===== src/rtl/uart_8250_pkg.sv =====
// uart_8250 shared definitions: LCR field positions, receive FSM encoding,
// oversample mid-point helper and LSR bit indices.
package uart_8250_pkg;

    // LCR field positions (only [5:0] reach the receiver)
    localparam int LCR_WLS_LSB = 0;
    localparam int LCR_WLS_MSB = 1;
    localparam int LCR_STB     = 2;
    localparam int LCR_PEN     = 3;
    localparam int LCR_EPS     = 4;
    localparam int LCR_STICK   = 5;

    // Receive FSM encoding
    localparam logic [2:0] ST_IDLE    = 3'd0;
    localparam logic [2:0] ST_START   = 3'd1;
    localparam logic [2:0] ST_DATA    = 3'd2;
    localparam logic [2:0] ST_PARITY  = 3'd3;
    localparam logic [2:0] ST_STOP    = 3'd4;
    localparam logic [2:0] ST_BRKWAIT = 3'd5;

    // LSR bit indices as seen by the register file
    localparam int LSR_DR = 0;
    localparam int LSR_OE = 1;
    localparam int LSR_PE = 2;
    localparam int LSR_FE = 3;
    localparam int LSR_BI = 4;

    // Tick index of the middle of the start bit, counted from the first low tick
    function automatic int rx_mid_tick(input int oversample);
        return oversample / 2 - 1;
    endfunction

endpackage


===== src/rtl/uart_8250_rx_fifo.sv =====
// Synchronous receive FIFO for uart_8250_rx (used when UART_RX_FIFO_EN is set).
// A push while full is accepted only if a pop happens in the same cycle.
module uart_8250_rx_fifo #(
    parameter int DEPTH = 16,
    parameter int WIDTH = 11
) (
    input  logic             clk,
    input  logic             rst,
    input  logic             push,
    input  logic             pop,
    input  logic [WIDTH-1:0] wdata,
    output logic [WIDTH-1:0] rdata,
    output logic             full,
    output logic             empty
);

    localparam int AW = $clog2(DEPTH);

    logic [WIDTH-1:0] mem [DEPTH];
    logic [AW-1:0]    wr_ptr;
    logic [AW-1:0]    rd_ptr;
    logic [AW:0]      count;
    logic             push_ok;
    logic             pop_ok;

    assign full    = (count == (AW+1)'(DEPTH));
    assign empty   = (count == '0);
    assign push_ok = push && (!full || pop);
    assign pop_ok  = pop && !empty;
    assign rdata   = mem[rd_ptr];

    // Storage write
    // NOTE: the array is deliberately not reset; an entry is only read after it is written, and a reset would prevent RAM inference.
    always_ff @(posedge clk) begin
        if (push_ok) mem[wr_ptr] <= wdata;
    end

    // Pointer and occupancy tracking
    always_ff @(posedge clk or posedge rst) begin
        if (rst) begin
            wr_ptr <= '0;
            rd_ptr <= '0;
            count  <= '0;
        end else begin
            if (push_ok) wr_ptr <= wr_ptr + 1'b1;
            if (pop_ok)  rd_ptr <= rd_ptr + 1'b1;
            case ({push_ok, pop_ok})
                2'b10:   count <= count + 1'b1;
                2'b01:   count <= count - 1'b1;
                default: count <= count;
            endcase
        end
    end

endmodule


===== src/rtl/uart_8250_rx.sv =====
// uart_8250 serial receiver: synchronises RXD, oversamples it with the baud
// generator's tick, and produces RBR data and LSR status (DR, OE, PE, FE, BI).
// Optional build macro UART_RX_FIFO_EN replaces the single holding register
// with a FIFO_DEPTH-entry receive FIFO.
module uart_8250_rx
    import uart_8250_pkg::*;
#(
    parameter int OVERSAMPLE = 16
`ifdef UART_RX_FIFO_EN
    ,
    parameter int FIFO_DEPTH = 16
`endif
) (
    input  logic       CLK_I,
    input  logic       RST_I,
    input  logic       baud_tick_i,
    input  logic       rxd_i,
    input  logic [5:0] lcr_i,
    input  logic       rbr_pop_i,
    input  logic       lsr_clr_i,
    output logic [7:0] rbr_o,
    output logic       dr_o,
    output logic       oe_o,
    output logic       pe_o,
    output logic       fe_o,
    output logic       bi_o,
    output logic       rx_busy_o
);

    localparam int               CNT_W    = $clog2(OVERSAMPLE);
    localparam logic [CNT_W-1:0] MID_CNT  = CNT_W'(rx_mid_tick(OVERSAMPLE));
    localparam logic [CNT_W-1:0] LAST_CNT = CNT_W'(OVERSAMPLE - 1);

    logic [1:0]       sync;
    logic             rxs;
    logic [2:0]       state;
    logic [CNT_W-1:0] cnt;
    logic [2:0]       bit_cnt;
    logic [7:0]       shreg;
    logic [5:0]       lcr_q;
    logic             par_bit;

    logic             pen;
    logic [2:0]       last_bit;
    logic             exp_par;
    logic             commit;
    logic [7:0]       new_data;
    logic             new_pe;
    logic             new_fe;
    logic             new_bi;
    logic             unused_stb;

    assign rxs        = sync[1];
    assign pen        = lcr_q[LCR_PEN];
    assign last_bit   = 3'd4 + {1'b0, lcr_q[LCR_WLS_MSB:LCR_WLS_LSB]};
    assign rx_busy_o  = (state != ST_IDLE);
    assign commit     = baud_tick_i && (state == ST_STOP) && (cnt == LAST_CNT);
    assign unused_stb = lcr_q[LCR_STB];

    // Two-flop synchroniser for the asynchronous serial line
    // NOTE: clocked state always uses <=, so every flop samples the pre-edge value of its neighbours.
    always_ff @(posedge CLK_I or posedge RST_I) begin
        if (RST_I) sync <= 2'b11;
        else       sync <= {sync[0], rxd_i};
    end

    // Character status derived at the stop-bit sample point
    // NOTE: every output gets a default at the top so no path can infer a latch.
    always_comb begin
        exp_par  = 1'b0;
        new_pe   = 1'b0;
        new_fe   = 1'b0;
        new_bi   = 1'b0;
        new_data = shreg;
        // shreg is cleared at the start, so its unused upper bits do not disturb the XOR
        if (lcr_q[LCR_STICK]) exp_par = ~lcr_q[LCR_EPS];
        else if (lcr_q[LCR_EPS]) exp_par = ^shreg;
        else exp_par = ~^shreg;
        new_pe = pen && (par_bit != exp_par);
        new_fe = !rxs;
        new_bi = (shreg == 8'h00) && (!pen || !par_bit) && !rxs;
        if (new_bi) new_data = 8'h00;
    end

    // Receive FSM: start validation, data/parity/stop sampling, break hold-off
    always_ff @(posedge CLK_I or posedge RST_I) begin
        if (RST_I) begin
            state   <= ST_IDLE;
            cnt     <= '0;
            bit_cnt <= '0;
            shreg   <= '0;
            lcr_q   <= '0;
            par_bit <= 1'b0;
        end else if (baud_tick_i) begin
            case (state)
                ST_IDLE: begin
                    if (!rxs) begin
                        state <= ST_START;
                        cnt   <= '0;
                    end
                end
                ST_START: begin
                    if (cnt == MID_CNT) begin
                        if (rxs) begin
                            state <= ST_IDLE;
                        end else begin
                            state   <= ST_DATA;
                            cnt     <= '0;
                            bit_cnt <= '0;
                            shreg   <= '0;
                            lcr_q   <= lcr_i;
                        end
                    end else begin
                        cnt <= cnt + 1'b1;
                    end
                end
                ST_DATA: begin
                    if (cnt == LAST_CNT) begin
                        cnt            <= '0;
                        shreg[bit_cnt] <= rxs;
                        if (bit_cnt == last_bit) state <= pen ? ST_PARITY : ST_STOP;
                        else                     bit_cnt <= bit_cnt + 1'b1;
                    end else begin
                        cnt <= cnt + 1'b1;
                    end
                end
                ST_PARITY: begin
                    if (cnt == LAST_CNT) begin
                        cnt     <= '0;
                        par_bit <= rxs;
                        state   <= ST_STOP;
                    end else begin
                        cnt <= cnt + 1'b1;
                    end
                end
                ST_STOP: begin
                    // Leaving at mid-stop lets a back-to-back start edge be caught
                    if (cnt == LAST_CNT) begin
                        cnt   <= '0;
                        state <= new_bi ? ST_BRKWAIT : ST_IDLE;
                    end else begin
                        cnt <= cnt + 1'b1;
                    end
                end
                ST_BRKWAIT: begin
                    if (rxs) state <= ST_IDLE;
                end
                default: state <= ST_IDLE;
            endcase
        end
    end

`ifdef UART_RX_FIFO_EN
    logic [10:0] fifo_rdata;
    logic        fifo_full;
    logic        fifo_empty;
    logic        head_evt;
    logic        head_evt_q;
    logic        oe_q;
    logic        pe_q;
    logic        fe_q;
    logic        bi_q;

    uart_8250_rx_fifo #(
        .DEPTH (FIFO_DEPTH),
        .WIDTH (11)
    ) u_fifo (
        .clk   (CLK_I),
        .rst   (RST_I),
        .push  (commit),
        .pop   (rbr_pop_i),
        .wdata ({new_bi, new_fe, new_pe, new_data}),
        .rdata (fifo_rdata),
        .full  (fifo_full),
        .empty (fifo_empty)
    );

    // The head entry changes on an accepted pop or a push into an empty FIFO
    assign head_evt = (rbr_pop_i && !fifo_empty) || (commit && fifo_empty);

    assign rbr_o = fifo_empty ? 8'h00 : fifo_rdata[7:0];
    assign dr_o  = !fifo_empty;
    assign oe_o  = oe_q;
    assign pe_o  = pe_q;
    assign fe_o  = fe_q;
    assign bi_o  = bi_q;

    // Sticky status: head flags latch one cycle after the head changes; set beats clear
    always_ff @(posedge CLK_I or posedge RST_I) begin
        if (RST_I) begin
            head_evt_q <= 1'b0;
            oe_q       <= 1'b0;
            pe_q       <= 1'b0;
            fe_q       <= 1'b0;
            bi_q       <= 1'b0;
        end else begin
            head_evt_q <= head_evt;
            if (lsr_clr_i) begin
                oe_q <= 1'b0;
                pe_q <= 1'b0;
                fe_q <= 1'b0;
                bi_q <= 1'b0;
            end
            if (head_evt_q && !fifo_empty) begin
                pe_q <= fifo_rdata[8];
                fe_q <= fifo_rdata[9];
                bi_q <= fifo_rdata[10];
            end
            if (commit && fifo_full && !rbr_pop_i) oe_q <= 1'b1;
        end
    end
`else
    logic [7:0] rbr_q;
    logic       dr_q;
    logic       oe_q;
    logic       pe_q;
    logic       fe_q;
    logic       bi_q;

    assign rbr_o = rbr_q;
    assign dr_o  = dr_q;
    assign oe_o  = oe_q;
    assign pe_o  = pe_q;
    assign fe_o  = fe_q;
    assign bi_o  = bi_q;

    // Holding register: commit overwrites, later assignments win so set beats clear
    always_ff @(posedge CLK_I or posedge RST_I) begin
        if (RST_I) begin
            rbr_q <= '0;
            dr_q  <= 1'b0;
            oe_q  <= 1'b0;
            pe_q  <= 1'b0;
            fe_q  <= 1'b0;
            bi_q  <= 1'b0;
        end else begin
            if (lsr_clr_i) begin
                oe_q <= 1'b0;
                pe_q <= 1'b0;
                fe_q <= 1'b0;
                bi_q <= 1'b0;
            end
            if (commit) begin
                rbr_q <= new_data;
                pe_q  <= new_pe;
                fe_q  <= new_fe;
                bi_q  <= new_bi;
                dr_q  <= 1'b1;
                if (dr_q && !rbr_pop_i) oe_q <= 1'b1;
            end else if (rbr_pop_i) begin
                dr_q <= 1'b0;
            end
        end
    end
`endif

endmodule

===== config.mk =====
export PLATFORM = ihp-sg13g2
export DESIGN_NAME = uart_8250_rx
export DESIGN_NICKNAME = d
export VERILOG_FILES = /design/src/rtl/uart_8250_pkg.sv /design/src/rtl/uart_8250_rx_fifo.sv /design/src/rtl/uart_8250_rx.sv
export SDC_FILE = /design/constraint.sdc
export NUM_CORES = 1
export LEC_CHECK = 0
export BUFFER_PORTS_ARGS = -buffer_cell sg13g2_buf_2
export CAP_MARGIN = 10
export CORE_UTILIZATION = 62
export DETAILED_ROUTE_END_ITERATION = 6
export PLACE_DENSITY_LB_ADDON = 0.08
export SLEW_MARGIN = 25
export SYNTH_ARGS = -nofsm -noshare
export SYNTH_HDL_FRONTEND = slang
export SYNTH_SLANG_ARGS = --single-unit
export TNS_END_PERCENT = 20

===== constraint.sdc =====
create_clock -name CLK_I -period 3.5 [get_ports CLK_I]
set_clock_uncertainty 0.1 [all_clocks]
set_input_delay 0.175 -clock CLK_I [delete_from_list [all_inputs] [get_ports CLK_I]]
set_output_delay 0.175 -clock CLK_I [all_outputs]
set_load 0.02 [all_outputs]

Word-level counts from Yosys, hierarchy flattened. Index checks and enable logic that the tools add are counted.

Output and inout bits: 14. Flip-flop bits (word level): 40. Logic and storage cells: 105.

Bitwise gates (word level): 2. Magnitude comparators: 2. Add/subtract/negate cells: 3. Equal/unequal tests: 18. Mux-type cells: 39. Reduce and logical (&&, ||, !) cells: 28.

Operators by type and width (number): $mux W3 (13); $mux W8 (4); $pmux W3 S6 (1); $ne A2 B2 Y1 const B (8); $pmux W8 S2 (1); $mux W1 (12); $mux W4 (3); $pmux W4 S3 (1); $bwmux W8 (1); $logic_not A8 Y1 (1); $reduce_and A8 Y1 (1); $reduce_xnor A8 Y1 (1); $reduce_xor A8 Y1 (1); $logic_and A1 B1 Y1 (7); $eq A3 B2 Y1 const B (2); $eq A3 B3 Y1 const B (2); $pmux W3 S2 (1); $reduce_and A6 Y1 (1); $reduce_bool A2 Y1 (3); $reduce_bool A3 Y1 (2); $reduce_and A5 Y1 (1); $add A4 B1 Y4 const B (1); $eq A4 B3 Y1 const B (1); $eq A4 B4 Y1 const B (1); 18 further kinds (22).

Longest topological paths before layout. Gate-level depths: netlist of the first run.

Depth after elaboration: 7. Gate-level depth with buffers: 7.

Worst setup path after synthesis of the first run. Ideal clock, no wire load.

Path type: reg2reg. From: register bit_cnt[1]. To: register state[0]. Buffers on the path: 1. Cell stages (with the launch flop): 7. Setup slack: 2.295 ns. Arrival: 0.987 ns. Clock period less this slack: 1.205 ns. Cells stage by stage: dfrbpq_1 -> buf_16 -> xor2_1 -> nor3_2 -> a21o_1 -> nand3_1 -> mux2_1.

Cells in the longest elaborated chain, start to end: 3.

Ends and longest elaborated chain: start: declaration (line uart_8250_rx.sv:38) `logic [2:0] bit_cnt;`; start signal: assignment (line uart_8250_rx.sv:122) `else bit_cnt <= bit_cnt + 1'b1;`; $eq A3 B3 Y1 (line uart_8250_rx.sv:121) `if (bit_cnt == last_bit) state <= pen ? ST_PARITY : ST_STOP;`; $ne A2 B2 Y1 (no line); $reduce_and A8 Y1 (no line); end signal: assignment (line uart_8250_rx.sv:121); end signal: assignment (line uart_8250_rx.sv:140) `state <= new_bi ? ST_BRKWAIT : ST_IDLE;`; end: declaration (line uart_8250_rx.sv:36) `logic [2:0] state;`.

No other way between the ends. A chain may end at the register's enable or synchronous reset.

Final worst setup path of the first run.
From: register state[2]. To: register shreg[2].

Cells in the longest elaborated chain, start to end: 3. Elaborated cells on any way between the ends: 8. Those cells by class: 5 x eq/ne; 1 x mux; 2 x reduce/logical.

Ends and longest elaborated chain: $eq A3 B2 Y1 / $eq A3 B1 Y1 (equally long branches) (line uart_8250_rx.sv:95) `case (state)`; $ne A2 B2 Y1 (no line) / $reduce_bool A2 Y1 (equally long branches); $reduce_and A5 Y1 (no line); end signal: indexed assignment (line uart_8250_rx.sv:120) `shreg[bit_cnt] <= rxs;`; end: declaration (line uart_8250_rx.sv:39) `logic [7:0] shreg;`.

Several ways; a longest one is shown, not always the timed one.

==> results of run 1 <==
-- worst min-delay path, cell delays in order --
cell,delay (ns)
buf_2,0.06
nand2_1,0.04
o21ai_1,0.04
-- power by group through the flow --
stage	clock, uW	combinational (uW)	sequential (uW)
global route	216	355	751
global placement	0	300	748
detailed placement	0	312	753
CTS	200	315	745
floorplan	0	287	732
finish	196	321	745
-- stage by stage --
step / hold slack, ns / utilization / total power, uW / worst slack, ns / cell area, um2
finish: 0.0189 / 0.706 / 1260 / 1.95 / 4200
global route: 0.0113 / 0.706 / 1320 / 1.84 / 4200
CTS: 0.0115 / 0.706 / 1260 / 1.96 / 4200
detailed placement: 0.0885 / 0.680 / 1060 / 1.98 / 4050
global placement: 0.0867 / 0.680 / 1050 / 2.07 / 4050
floorplan: 0.0836 / - / 1020 / 2.29 / 3870
-- synth_stat cells --
| master | count | share of area |
|---|---|---|
| buf_2 | 3 | 0.0070 |
| inv_1 | 13 | 0.018 |
| buf_1 | 3 | 0.0056 |
| nor3_1 | 12 | 0.028 |
| nor4_1 | 3 | 0.0084 |
| nand3b_1 | 5 | 0.016 |
| nor2b_1 | 2 | 0.0047 |
| xor2_1 | 4 | 0.015 |
| and2_1 | 1 | 0.0023 |
| a221oi_1 | 2 | 0.0075 |
| nor3_2 | 1 | 0.0042 |
| nand2_1 | 23 | 0.043 |
| nand2b_1 | 9 | 0.021 |
| dfrbpq_1 | 39 | 0.49 |
| buf_16 | 1 | 0.012 |
| and3_1 | 1 | 0.0033 |
| mux2_1 | 16 | 0.075 |
| nand4_1 | 4 | 0.011 |
| nor4_2 | 2 | 0.011 |
| nor2_2 | 2 | 0.0056 |
| buf_8 | 1 | 0.0061 |
| a21o_1 | 10 | 0.033 |
| a21oi_1 | 6 | 0.014 |
| a22oi_1 | 2 | 0.0056 |
| o21ai_1 | 23 | 0.054 |
| nand3_1 | 13 | 0.030 |
| xnor2_1 | 7 | 0.026 |
| or2_1 | 2 | 0.0047 |
| buf_4 | 2 | 0.0075 |
| and4_1 | 2 | 0.0075 |
| nor2_1 | 9 | 0.017 |
-- flip-flops by register name (all words and copies together) (netlist names) --
| signal | count |
|---|---|
| par_bit | 1 |
| bit_cnt | 3 |
| cnt | 4 |
| lcr_q | 5 |
| shreg | 8 |
| fe_o | 1 |
| pe_o | 1 |
| oe_o | 1 |
| rbr_o | 8 |
| state | 3 |
| bi_o | 1 |
| sync | 2 |
| dr_o | 1 |
-- layout make-up --
cell class	instances	area, um2	area share
clock buffer	9	131	0.0311
timing repair buffer	40	343	0.0816
clock inverter	1	5.44	0.00130
inverter	13	70.8	0.0168
sequential	39	1910	0.455
multi-input combinational	161	1740	0.414
-- layer usage --
metal / vias up / wire (um) / GRT usage
Metal3: 66 / 2850 / 0.109
Metal2: 804 / 3280 / 0.190
Metal5: - / 0 / 0
Metal4: 0 / 252 / 0.00148
Metal1: 894 / - / -
-- final timing paths --
path / depth (start not counted) / startpoint / slack [ns] / end
max in group asynchronous: 4 / RST_I / 2.58 / fe_o
hold reg to reg: 0 / sync[0] / 0.10 / sync[1]
setup / recovery: 6 / state[2] / 1.95 / shreg[2]
min in group asynchronous: 2 / RST_I / 0.18 / rbr_o[2]
setup reg to reg: 6 / state[2] / 1.95 / shreg[2]
hold / removal: 3 / lcr_i[3] / 0.02 / lcr_q[3]
-- cells by family after synthesis --
group,Yosys count,synth area share
buf+inv,23,0.0563
simple gates,91,0.220
mux,16,0.0750
flops,39,0.494
compound gates,43,0.114
xor+xnor,11,0.0413
==> reports/qor.yml, run 1 <==
global_routing:
  track_usage: 0.0727
  grt.overflow.total: 0
  grt_max_degree: 9
  grt_pass1_vias: 1690
  antenna_found_initial: 0
  grt_pass1_wl_um: 10500
drt:
  avgViaCountPerCell: 6.71
  drc: 0
  final_antenna_net_count: 0
  drt-pass1-iter-count: 4
  vias: 1764
  drtIter0Drc: 178
  finalWirelength_um: 6390
  wl_per_cell_um: 24.3
floorplanning:
  die_area_mm2: 0.0130
  fp.dieW_um: 114
  ioPinCount: 26
  start_util: 0.650
  die_y_um: 114
  rows: 20
  fp.coreArea_mm2: 0.00595
  taps: 0
power:
  pwr-share-clk: 0.155
  switching_share: 0.273
  leakage_uw: 0.130
  power_frac_comb: 0.255
  pwr-share-seq: 0.590
  vdd_drop_max_mv: 4.94
  cell_internal_pwr_uw: 917
  powerDensity_mw_per_mm2: 300
  p_switching_uw: 345
setup_path:
  slowest_delay_ns: 0.38
  path_max_fanout: 8
  path_cells: "buf_1 -> nand2b_1 -> nor2_2 -> nand4_1 -> nor4_1 -> a21o_1"
  cp_num_buf_inv: 1
  cp_top_family: "simple AND/OR/NAND/NOR gates"
  worst_setup_path_start_kind: "register"
  crit_slowest_cell: "nand4_1"
  crit_path_end_kind: "register"
  cp_data_required_time_ns: 3.51
  path_class: "reg -> reg"
  arrival_ns: 1.56
timing:
  finalCriticalPeriod_ns: 1.55
  setup-tns-final_ns: 0
  slew_violations: 0
  drv_fanout: 0
  tightestPinTransition_ns: 0.451
  rsz0062_at_grt: "no"
  max_clock_freq_ghz: 0.647
  slew_headroom: 0.820
  finalSetupViolCount: 0
  min_period_over_period: 0.442
  timing.final.hold_violations: 0
clock_tree:
  cts_made_buffers: 9
  cts_root_buf: "buf_4"
  clk_pin_slew_ns: 0.05
  numClockSinks: 39
  ctsResizeCount: 0
  h-tree-depth: 3
  tritoncts: "built"
  clockBufferDepth: 2
  hold_buffers: 1
  clock_latency_ns: 0.23
  post-cts-setup-buffers: 0
synth:
  postSynthCellCount: 223
  synth_seq_area_share: 0.494
  syn-num-nets: 235
  avgSynthCellArea_um2: 17.3
  yosys_register_bits: 39
  ys_types: 31
  synth_area_mm2: 0.00387
  yosys_warnings: 1
final_layout:
  layoutNonFillerInstCount: 263
  drive_gt1_frac: 0.144
  final_cell_mix: "dfrbpq_1, buf_2, nand2_1, o21ai_1, mux2_1"
  nets: 276
  fillers: 287
  layout_commonest_cell: "dfrbpq_1"
  syn_to_final_growth_pct: 8.58
  n_antenna_cell: 0
placement:
  hpwl_um: 4910
  dp.cells: 252
  io_buffers: 24
  gp_congestion: 0.467
job:
  cap_violations: 0
min_path:
  hp-class: "in -> reg"
status:
  status: "complete, no violations"
(Power assumes the default switching activity.)
==> run 2, diff against run 1 <==
- CORE_UTILIZATION: 62 -> 58
- clock period: 3.5 -> 1.57 ns (I/O delays scaled with it)
==> run 2 against run 1 <==
- cell area is 4.4% higher
- non-clock buffer count increased by 12
- worst hold slack better by 0.0010 ns
- clock power rose by 120%
==> reports/qor.yml, run 2 (synthesis gave the netlist of run 1 again) <==
setup_path:
  worst_setup_path_start_kind: "register"
  path_class: "reg -> reg"
  path_max_fanout: 7  # -1
  arrival_ns: 1.51  # -0.05 ns
  crit_slowest_cell: "dlygate4sd3_1"
  slowest_delay_ns: 0.37  # about the same
  path_cells: "and4_1 -> nand2_1 -> nand2b_2 -> o21ai_1 -> dlygate4sd3_1"
  ff2ff_setup_slack_ns: 0.07  # -1.89 ns
  cp_data_required_time_ns: 1.58  # -1.93 ns
  crit_path_end_kind: "register"
clock_tree:
  clk_pin_slew_ns: 0.04  # about the same
  numClockSinks: 39  # unchanged
  cts_root_buf: "buf_4"
  clockBufferDepth: 2  # unchanged
  clock_latency_ns: 0.23  # about the same
  post-cts-setup-buffers: 0  # unchanged
  cts_made_buffers: 9  # unchanged
  tritoncts: "built"
  h-tree-depth: 3  # unchanged
timing:
  drv_fanout: 0  # unchanged
  slew_headroom: 0.907  # +0.0869
  timing.final.hold_violations: 0  # unchanged
  rsz0062_at_grt: "no"
  max_clock_freq_ghz: 0.666  # +2.9%
  slew_violations: 0  # unchanged
  finalCriticalPeriod_ns: 1.50  # -0.0436 ns
  setup-tns-final_ns: 0  # unchanged
  min_period_over_period: 0.957  # +0.515
  finalSetupViolCount: 0  # unchanged
  tightestPinTransition_ns: 0.233  # -0.218 ns
placement:
  io_buffers: 24  # unchanged
  gp_congestion: 0.483  # +3.3%
  hpwl_um: 4890  # -0.44%
  post_dp_cell_area_mm2: 0.00409  # +1.0%
global_routing:
  track_usage: 0.0700  # -0.00278
  grt.overflow.total: 0  # unchanged
  grt_max_degree: 9  # unchanged
  grt_pass1_wl_um: 10700  # +2.1%
  antenna_found_initial: 0  # unchanged
  grt_pass1_vias: 1756  # +3.9%
final_layout:
  n_antenna_cell: 0  # unchanged
  final_cell_mix: "dfrbpq_1, buf_2, nand2_1, o21ai_1, mux2_1"
  nets: 288  # +4.3%
  finish.utilization: 0.681  # -0.0250
  drive_gt1_frac: 0.160  # +0.0155
  syn_to_final_growth_pct: 13.3
  layout_commonest_cell: "dfrbpq_1"
  design_area_mm2: 0.00438  # +4.4%
drt:
  vias: 1749  # -0.85%
  final_antenna_net_count: 0  # unchanged
  drc: 0  # unchanged
  drtIter0Drc: 184  # +3.4%
  drt-pass1-iter-count: 4  # unchanged
  wl_per_cell_um: 23.5  # -3.3%
  avgViaCountPerCell: 6.36  # -5.2%
  finalWirelength_um: 6460  # +1.2%
power:
  powerDensity_mw_per_mm2: 645  # +110%
  leakage_uw: 0.153  # +18%
  vdd_drop_max_mv: 7.13  # +44%
floorplanning:
  rows: 21  # +5.0%
  ioPinCount: 26  # unchanged
  start_util: 0.601  # -0.0493
  die_area_mm2: 0.0136  # +4.7%
  fp.dieW_um: 117  # +2.3%
  fp.coreArea_mm2: 0.00644  # +8.2%
  die_y_um: 117  # +2.3%
  taps: 0  # unchanged
job:
  cap_violations: 0  # unchanged
min_path:
  hp-class: "in -> reg"
status:
  status: "complete, no violations"
[run 2: area by class of cell]
| cell class | instances | area (um2) |
|---|---|---|
| Clock buffer | 9 | 131 |
| Clock inverter | 1 | 5.44 |
| Fill cell | 314 | 2060 |
| Inverter | 13 | 70.8 |
| Multi-Input combinational cell | 161 | 1750 |
| Sequential cell | 39 | 1910 |
| Timing Repair Buffer | 52 | 515 |
[run 2: power breakdown]
part | switching (uW) | total (uW) | internal (uW)
logic | 417 | 720 | 302
clock network | 218 | 430 | 212
registers | 128 | 1680 | 1550
[run 2: path summary, 6_finish.rpt]
kind	start	end	depth (start not counted)
setup / recovery	cnt[3]	oe_o	5
hold / removal	baud_tick_i	bi_o	3
setup reg to reg	cnt[3]	oe_o	5
hold reg to reg	sync[0]	sync[1]	0
max in group asynchronous	RST_I	cnt[0]	4
min in group asynchronous	RST_I	rbr_o[6]	2
[run 2: what timing repair did]
item                                    CTS  global route
resized for setup                         0             2
endpoints found under the setup margin    0             6
hold buffers                              9             0
hold endpoints to repair                 11             0
[run 2: critical path, delay by kind of cell (launching register included)]
family          cells  cell delay (ns)
buf+inv             1             0.37
flops               1             0.29
simple gates        3             0.53
compound gates      1             0.10
[run 2: layer usage]
layer | vias up | wire length, um | global-route usage
Metal1 | 915 | - | -
Metal3 | 59 | 2760 | 0.101
Metal4 | 0 | 282 | 0
Metal2 | 775 | 3420 | 0.191
Metal5 | - | 0 | 0
[run 2: through the flow]
step,setup slack (ns),hold WS [ns],total power [uW],instances
3_5_place_dp,0.131,0.0893,2390,256
4_1_cts,0.0446,0.00663,2830,275
3_3_place_gp,0.166,0.0889,2350,256
5_1_grt,0.0173,0.0121,2970,275
2_1_floorplan,0.365,0.0293,2270,223
6_report,0.0682,0.0199,2830,275
==> run 3, diff against run 2 <==
- CORE_ASPECT_RATIO: default -> 0.75
- SLEW_MARGIN: 25 -> default
==> run 3 against run 2 <==
- non-clock buffer count grew 3
- worst hold slack better by 0.014 ns
- clock power shrank 1%
- critical path depth is the same
- global-route usage grew 0.20 points
- die area rose by 0.44%
- combinational power barely moved
- register-to-register slack better by 0.02 ns
==> reports/qor.yml, run 3 (synthesis gave the netlist of run 1 again) <==
status:
  status: "complete, no violations"
clock_tree:
  tritoncts: "built"
  clock_latency_ns: 0.23  # about the same
  cts_root_buf: "buf_4"
  cts_made_buffers: 9  # unchanged
  clockBufferDepth: 2  # unchanged
  clk_pin_slew_ns: 0.04  # about the same
  h-tree-depth: 3  # unchanged
  numClockSinks: 39  # unchanged
power:
  switching_share: 0.268  # -0.00221
  p_switching_uw: 753  # -1.3%
  powerDensity_mw_per_mm2: 640  # -0.74%
  pwr-share-seq: 0.594  # about the same
  leakage_uw: 0.148  # -3.1%
  pwr-share-clk: 0.151  # about the same
  vdd_drop_max_mv: 5.01  # -30%
  cell_internal_pwr_uw: 2060  # -0.23%
  power_frac_comb: 0.255  # about the same
setup_path:
  path_class: "reg -> reg"
  path_max_fanout: 7  # unchanged
  crit_path_end_kind: "register"
  arrival_ns: 1.49  # -0.02 ns
  cp_data_required_time_ns: 1.58  # about the same
  ff2ff_setup_slack_ns: 0.09  # +0.02 ns
  reg2reg_depth: 5  # unchanged
  worst_setup_path_start_kind: "register"
timing:
  max_clock_freq_ghz: 0.675  # +1.4%
  setup-tns-final_ns: 0  # unchanged
  tightestPinTransition_ns: 0.255  # +0.0215 ns
  worst_slack_ns: 0.0894  # +0.0212 ns
  hold_ws_ns: 0.0342  # +0.0142 ns
  rsz0062_at_grt: "no"
  timing.final.hold_violations: 0  # unchanged
  finalCriticalPeriod_ns: 1.48  # -0.0212 ns
  drv_fanout: 0  # unchanged
  finalSetupViolCount: 0  # unchanged
  slew_headroom: 0.898  # -0.00856
  slew_violations: 0  # unchanged
  min_period_over_period: 0.943  # -0.0135
final_layout:
  finish.utilization: 0.690  # +0.00899
  syn_to_final_growth_pct: 13.6
  fillers: 302  # -3.8%
  layoutNonFillerInstCount: 278  # +1.1%
  final_cell_mix: "dfrbpq_1, buf_2, nand2_1, o21ai_1, buf_1"
  layout_commonest_cell: "dfrbpq_1"
  nets: 291  # +1.0%
  drive_gt1_frac: 0.151  # -0.00892
  n_antenna_cell: 0  # unchanged
global_routing:
  grt_use_metal2: 0.176  # -0.0150
  grt_pass1_wl_um: 10800  # +1.4%
  grt_pass1_vias: 1770  # +0.80%
  gr-max-usage-layer: "Metal2"
  grt_use_metal4: 0  # unchanged
  track_usage: 0.0720  # +0.00204
  grt.overflow.total: 0  # unchanged
  antenna_found_initial: 0  # unchanged
  grt_use_metal3: 0.119  # +0.0173
  grt_max_degree: 9  # unchanged
placement:
  dp.cells: 257  # +0.39%
  dp_worst_setup_slack_ns: 0.210  # +0.0794 ns
  hpwl_um: 4880  # -0.28%
  gp_congestion: 0.457  # -5.2%
  io_buffers: 24  # unchanged
min_path:
  hp-class: "in -> reg"
  hold-path-cell-count: 3  # unchanged
drt:
  final_antenna_net_count: 0  # unchanged
  drc: 0  # unchanged
  drtIter0Drc: 82  # -55%
  wl_metal2_um: 3370  # -1.6%
  finalWirelength_um: 6560  # +1.5%
  drt-pass1-iter-count: 4  # unchanged
  vias: 1745  # -0.23%
  wl_per_cell_um: 23.6  # +0.44%
  metal4WireLength_um: 96  # -66%
  avgViaCountPerCell: 6.28  # -1.3%
  metal3WireLength_um: 3100  # +12%
floorplanning:
  ioPinCount: 26  # unchanged
  fp.dieW_um: 129  # +11%
  die_y_um: 106  # -9.4%
  die_area_mm2: 0.0137  # +0.44%
  rows: 18  # -14%
  start_util: 0.607  # +0.00667
  fp.coreArea_mm2: 0.00637  # -1.1%
  taps: 0  # unchanged
job:
  cap_violations: 0  # unchanged
-- run 3: power groups by stage --
stage / combinational, uW / sequential, uW / clock [uW]
detailed placement: 692 / 1680 / 0
finish: 717 / 1670 / 425
CTS: 708 / 1660 / 436
global route: 791 / 1680 / 482
global placement: 674 / 1670 / 0
floorplan: 641 / 1630 / 0
-- run 3: stage by stage --
step | cell area, um2 | total power [uW]
after floorplan | 3870 | 2270
after global placement | 4090 | 2350
after detailed placement | 4090 | 2370
after CTS | 4370 | 2810
after global routing | 4390 | 2960
final | 4390 | 2810
-- run 3: cell type report --
class | instances | area [um2] | share of cell area
Multi-Input combinational cell | 161 | 1750 | 0.398
Clock buffer | 9 | 131 | 0.0297
Timing Repair Buffer | 55 | 526 | 0.120
Clock inverter | 1 | 5.44 | 0.00124
Sequential cell | 39 | 1910 | 0.435
Inverter | 13 | 70.8 | 0.0161
-- run 3: critical path, stage by stage (launching register included) --
cell,delay (ns)
dfrbpq_1,0.25
and4_2,0.24
nand2_1,0.11
nand2b_2,0.15
o21ai_1,0.12
dlygate4sd3_1,0.40
-- run 3: path summary, 6_finish.rpt --
kind	end	from
max	oe_o	cnt[0]
min	bi_o	baud_tick_i
max reg2reg	oe_o	cnt[0]
min reg2reg	sync[1]	sync[0]
max in group asynchronous	lcr_q[0]	RST_I
min in group asynchronous	shreg[4]	RST_I
-- run 3: per-layer routing --
layer	share of wire	up-vias
Metal5	0	-
Metal2	0.51	791
Metal1	-	919
Metal3	0.47	35
Metal4	0.015	0
-- run 3: timing repair --
item	CTS	global route
setup buffers	0	2
hold buffers	9	0
setup endpoints to repair	0	1
endpoints found under the hold margin	11	0
gates resized for setup	0	3
